==> src/rtl/regfile_mp.sv <==
// regfile_mp: two-write-port register file with write-to-read bypass, optional hardwired
// zero register, and a self-clearing sweep that runs after every reset.
module regfile_mp #(
    parameter int DATA_W   = 32,
    parameter int ADDR_W   = 5,
    parameter int ZERO_REG = 1,
    parameter int BYPASS   = 1
) (
    input  logic              clk_i,
    input  logic              rst_n_i,
    input  logic [ADDR_W-1:0] ra1_i,
    input  logic [ADDR_W-1:0] ra2_i,
    output logic [DATA_W-1:0] rd1_o,
    output logic [DATA_W-1:0] rd2_o,
    input  logic              we0_i,
    input  logic [ADDR_W-1:0] wa0_i,
    input  logic [DATA_W-1:0] wd0_i,
    input  logic              we1_i,
    input  logic [ADDR_W-1:0] wa1_i,
    input  logic [DATA_W-1:0] wd1_i,
    input  logic [ADDR_W-1:0] dbg_addr_i,
    output logic [DATA_W-1:0] dbg_data_o,
    output logic              init_done_o
);
    localparam int DEPTH = 2 ** ADDR_W;
    localparam bit ZR    = ZERO_REG != 0;
    localparam bit BP    = BYPASS != 0;

    typedef enum logic [1:0] {RESET, CLEAR, RUN} state_e;

    state_e            state_q, state_d;
    logic [ADDR_W-1:0] cnt_q, cnt_d;
    logic              init_done_q, init_done_d;
    logic [DATA_W-1:0] mem_q [DEPTH];

    logic run, w0_ok, w1_ok;

    assign run   = state_q == RUN;
    // writes to the hardwired zero entry are dropped, so they also never bypass
    assign w0_ok = run && we0_i && !(ZR && wa0_i == '0);
    assign w1_ok = run && we1_i && !(ZR && wa1_i == '0);

    always_ff @(posedge clk_i) begin
        if (!rst_n_i) begin
            state_q     <= RESET;
            cnt_q       <= '0;
            init_done_q <= 1'b0;
        end else begin
            state_q     <= state_d;
            cnt_q       <= cnt_d;
            init_done_q <= init_done_d;
        end
    end

    always_comb begin
        state_d     = state_q;
        cnt_d       = cnt_q;
        init_done_d = init_done_q;
        case (state_q)
            RESET: state_d = CLEAR;
            CLEAR: begin
                cnt_d = cnt_q + 1'b1;
                if (&cnt_q) begin
                    state_d     = RUN;
                    init_done_d = 1'b1;
                end
            end
            default: ;
        endcase
    end

    // port 1 is applied last so it wins an address collision
    always_ff @(posedge clk_i) begin
        if (rst_n_i && state_q == CLEAR) mem_q[cnt_q] <= '0;
        if (rst_n_i && w0_ok) mem_q[wa0_i] <= wd0_i;
        if (rst_n_i && w1_ok) mem_q[wa1_i] <= wd1_i;
    end

    assign rd1_o = (!run || (ZR && ra1_i == '0)) ? '0 :
                   (BP && w1_ok && wa1_i == ra1_i) ? wd1_i :
                   (BP && w0_ok && wa0_i == ra1_i) ? wd0_i : mem_q[ra1_i];

    assign rd2_o = (!run || (ZR && ra2_i == '0)) ? '0 :
                   (BP && w1_ok && wa1_i == ra2_i) ? wd1_i :
                   (BP && w0_ok && wa0_i == ra2_i) ? wd0_i : mem_q[ra2_i];

    assign dbg_data_o  = (!run || (ZR && dbg_addr_i == '0)) ? '0 : mem_q[dbg_addr_i];
    assign init_done_o = init_done_q;
endmodule

==> config.mk <==
export PLATFORM = asap7
export DESIGN_NAME = regfile_mp
export DESIGN_NICKNAME = d
export VERILOG_FILES = /design/src/rtl/regfile_mp.sv
export SDC_FILE = /design/constraint.sdc
export NUM_CORES = 2
export LEC_CHECK = 0
export BUFFER_PORTS_ARGS = -buffer_cell BUFx3_ASAP7_75t_R
export CAP_MARGIN = 20
export CORE_AREA = 2 2 47.7 47.9
export CORNER = TC
export CTS_CLUSTER_DIAMETER = 40
export DETAILED_ROUTE_END_ITERATION = 8
export DIE_AREA = 0 0 49.7 49.9
export PLACE_DENSITY_LB_ADDON = 0.05
export SLEW_MARGIN = 15
export SYNTH_ARGS = -nofsm -noshare
export SYNTH_HDL_FRONTEND = slang
export SYNTH_SLANG_ARGS = --single-unit
==> constraint.sdc <==
# times in ps, capacitances in fF
create_clock -name clk_i -period 1177 [get_ports clk_i]
set_clock_uncertainty 20 [all_clocks]
set_input_delay 235.4 -clock clk_i [delete_from_list [all_inputs] [get_ports clk_i]]
set_output_delay 235.4 -clock clk_i [all_outputs]
set_load 5 [all_outputs]
* After elaboration in Yosys (flattened, before gate mapping)
Memories as Yosys holds them, arrays and structs flattened.
Index checks and enable logic that the tools add are counted.
** Word-level totals
- Latch bits :: 0
- RAM bits :: 1024
- Output and inout bits :: 97
- Register bits after elaboration :: 8
- Bits in read-only memories :: 0
- Memories kept :: 1
- Bits of input ports :: 93
- Logic and storage cells :: 58
** Memories
- mem_q :: words 32, bits a word 32, rd ports 3, clocked after Yosys merged registers in 0, wr ports 2, line 34 : logic [DATA_W-1:0] mem_q [DEPTH];
** Cells by class
- $mul :: 0
- Equal/unequal tests :: 7
- Add/subtract/negate cells :: 1
- Order comparisons :: 0
- Bitwise gates (word level) :: 0
- Divide/modulo/power cells :: 0
- Mux-type cells :: 18
- Reduce and logical (&&, ||, !) cells :: 28
- Shift operators :: 0
** Operators with widths (count)
- $mux 32 :: 8
- $reduce_or 32->1 :: 1
- $logic_not 5->1 :: 5
- $eq 5x5->1 :: 4
- $logic_and 1x1->1 :: 11
- $mux 1 :: 7
- $reduce_and 6->1 :: 1
- $add 5x1->5 const B :: 1
- $mux 5 :: 1
- $reduce_and 5->1 :: 1
- $pmux 2 s2 :: 1
- $logic_not 1->1 :: 3
- $logic_or 1x1->1 :: 3
- $eq 2x1->1 const B :: 1
- $eq 2x2->1 const B :: 1
- $logic_not 2->1 :: 1
- $mux 2 :: 1
- $ne 2x2->1 const B :: 1
- $reduce_and 2->1 :: 1
- $reduce_bool 2->1 :: 1

* Longest topological paths before layout
- Depth in word-level cells :: 8
- Depth in mapped cells :: 10

* Least setup slack after synthesis
Ideal clock, no wire load.
- Path type :: input-to-output
- Start point :: input ra2_i[0]
- End point :: output rd2_o[14]
- Path slack :: 384.7 ps
- Data arrival time :: 536.9 ps
- Stages on the path :: 10
- Buffers on the path :: 4
- Data required time :: 921.6 ps
- Cells stage by stage :: BUFx2 -> BUFx2 -> BUFx2 -> INVx1 -> BUFx2 -> NAND2x1 -> OA211x2 -> OR4x1 -> AO31x2 -> AO21x1
** On the way
- Cells in the longest elaborated chain, start to end :: 5
** Ends and longest elaborated chain
- start, declared :: line 12 : input logic [ADDR_W-1:0] ra2_i,
- parallel branches: the longest is 4 deep, another holds $mem_v2 32x32
- $mux 32 (*) :: line 83 : assign rd2_o = (!run || (ZR && ra2_i == '0)) ? '0 :
- end, declared :: line 14 : output logic [DATA_W-1:0] rd2_o,
Mark *: on every way between the ends.

* Worst setup path in the final report
- Start point :: input ra2_i[0]
- End point :: output rd2_o[6]
Same word-level chain as after synthesis.

==> impl_results.md <==
- Avg WL per Cell: 6.09 um
- Nets: 8,610
- Sum Neg Setup Slack: 0 ps
- Ports: 190
- Slowest CP cell: INVx1
- Die area: 2480 sq um
- Final Hold Fails: 0
- Initial core utilization: 0.547
- Switching Fraction: 0.276
- Die H: 49.9 um
- Reg power frac: 0.414
- Yosys reg bits: a little over 1,000
- Slew HR: -0.000266
- Leakage power: 1040 nW
- Pwr Density: 2440 nW/um^2
- Area Overhead vs Synth: 0.589%
- Synth area leader: DFFHQNx1
- Worst Path Max Fanout: 55
- Clk sinks: between 1,000 and 1,500
- Failing checks: slew limit
- Final ANT Viol Nets: 0
- CTS tree: done
- Yosys warning total: 1
- Width of the die: a little under 50 um
- Gr ovfl total: 0
- Critical path class: in2out
- Worst-Margin Slew: between 300 and 400 ps
- Synth cell count leaders: 1,211 x NAND2x1, 1,165 x OA211x2, 1,126 x BUFx2
- Max cap viols: 0
- HP Class: reg2reg
- Final Cycle Share: 0.898
- Largest net degree at the start of global routing: 159
- Max Freq: 946 MHz
- Post-layout power: 2.79 mW
- Ys flop type: DFFHQNx1
- Status: finished with violations
- Most frequent cell after synthesis: NAND2x1
- Combinational Power Share: 0.192
- Core area: 2080 sq um
- Crit path launch type: input pin
- Worst vdd ir: 0.00133 V
- Post-Syn Area: about 1100 sq um
- Synth top area share: 0.264
- Worst skew pair latency: 102 ps
- Port Buffers: between 150 and 200
- Rows: 169
- Storage cell area: 301 sq um
- Final min period: about 1100 ps
- Crit path arrival time: 802 ps
- First-pass GRT wire length: approximately 70,000 um
- HPWL after DPL: just over 30,000 um
- Top area cells in the synthesized netlist: DFFHQNx1 26%, OA211x2 12%, NAND2x1 9.3%
- Post-synthesis cell count: 9,200
- Diodes inserted: 0
- Root buffer cell: BUFx16f
- Netlist cell types: 39
- Area occupied by multi-input gates: between 700 and 800 sq um
- GRT Util Overall: 0.248
- Drt drc: 0
- Endpoint class of the critical path: output pin
- Clock transition at path regs: about 18 ps
- Vias in the first global route: 85,600
- # resized after CTS: 0
- Fillers: 11,100
- Clock share of power: 0.394
- TritonCTS Buffers: 66
- Post-CTS setup buffer count: 0
- RSZ-0062 raised after global routing: no
- P_int: 2.02 mW
- Net Count, Synth: a little over 9,000
- CTS Hold Bufs: 0
- Final Hold Slack: between 30 and 40 ps
- Async SR Flop Fraction: 0
- Clk buf depth: 3
- Fin. max-slew vios: 3
- Final wirelength: 54,700 um
- Layout cell share with drive strength beyond 1: 0.356
- # setup viols final: 0
- Crit-path most repeated cell: BUFx3
- Via density: approximately 12
- Htree depth: 3
- Sw power: 0.771 mW
- Largest stage delay, worst path: 125 ps
- Via Count: roughly 110k
- GP Congestion: about 0.65
- Req. time, crit path: 922 ps
- Syn_area_per_cell: roughly 0.12 sq um
- Drt pass-1 iters: 6
- CP Cell Sequence: BUFx12, BUFx24, INVx1, BUFx3, NAND2x1, OA211x2, OR4x1, AO31x2, AO21x1, BUFx3
- DRT iter0 DRCs: 3,819
- Register area share after synthesis: 0.264
[registers in the layout, summed over array words and instances, names as in the netlist]
signal	cells
init_done_o	1
mem_q	1024
cnt_q	5
state_q	2
[worst paths after layout]
check | startpoint | end | slack, ps | depth (start not counted)
hold reg to reg | mem_q[0][9]$_DFFE_PP_ | mem_q[0][9]$_DFFE_PP_ | 35 | 1
setup / recovery | ra2_i[0] | rd2_o[6] | 119 | 10
hold / removal | mem_q[0][9]$_DFFE_PP_ | mem_q[0][9]$_DFFE_PP_ | 35 | 1
setup reg to reg | state_q[1]$_SDFFE_PN0P_ | mem_q[10][16]$_DFFE_PP_ | 436 | 8
[worst max-delay path: cells and delay by family]
| kind | cells | cell delay, ps |
|---|---|---|
| buf+inv | 5 | 283 |
| compound gates | 3 | 95 |
| simple gates | 2 | 65 |
[cell usage in the layout, fill, tap and decap left out, types with 33 or more instances in the layout]
master and instances:
NAND2x1 1211, OA211x2 1165, DFFHQNx1 1032, INVx1 903, OA222x2 596, AO21x1 510, OA21x2 442, NOR2x1 398
AND3x1 398, AOI221x1 389, BUFx3 356, AO221x1 216, OR3x1 181, OA221x2 87, AND2x2 84, OR4x1 83
AND4x1 80, BUFx24 71, BUFx6f 45, AO31x2 42, AO22x1 40, OR2x2 34, BUFx10 33
[layer usage]
layer | routed length, um | vias up | GRT usage | share of wire
M1 | - | 33200 | - | -
M2 | 14600 | 59400 | 0.486 | 0.27
M3 | 23400 | 14500 | 0.459 | 0.43
M4 | 12100 | 2551 | 0.166 | 0.22
M5 | 4340 | 215 | 0.113 | 0.079
M6 | 190 | 22 | 0.000466 | 0.0035
M7 | 66 | - | 0.00217 | 0.0012
[power by group through the flow]
stage                     clock network, mW  logic, mW  registers [mW]
final                                  1.10      0.537            1.16
after CTS                              1.08      0.511            1.16
after global routing                   1.11      0.539            1.16
after detailed placement                  0      0.510            1.19
after floorplan                           0      0.430            1.18
after global placement                    0      0.508            1.19
[layout make-up]
type / instances / area share
inverter: 916 / 0.0353
multi-input combinational: 6071 / 0.620
timing repair buffer: 430 / 0.0397
clock buffer: 107 / 0.0310
sequential: 1032 / 0.262
tap: 423 / 0.0108
clock inverter: 9 / 0.000941
[per-stage QoR]
stage | instances | setup WS (ps) | utilization | cell area (sq um)
3_5_place_dp | 8864 | 199 | 0.531 | 1110
3_3_place_gp | 8864 | 197 | 0.531 | 1110
5_1_grt | 8988 | 146 | 0.551 | 1150
6_report | 8988 | 119 | 0.551 | 1150
4_1_cts | 8980 | 199 | 0.549 | 1140
2_1_floorplan | 9200 | 385 | - | 1140
[cells by family after synthesis]
group / count (synthesis) / share of synthesized area
AND/OR/NAND/NOR: 2502 / 0.196
flip-flops: 1032 / 0.264
XOR/XNOR: 20 / 0.00281
buffers and inverters: 2097 / 0.113
AO/OA/AOI/OAI: 3549 / 0.425
No activity file was read; power rests on OpenSTA's default activity.
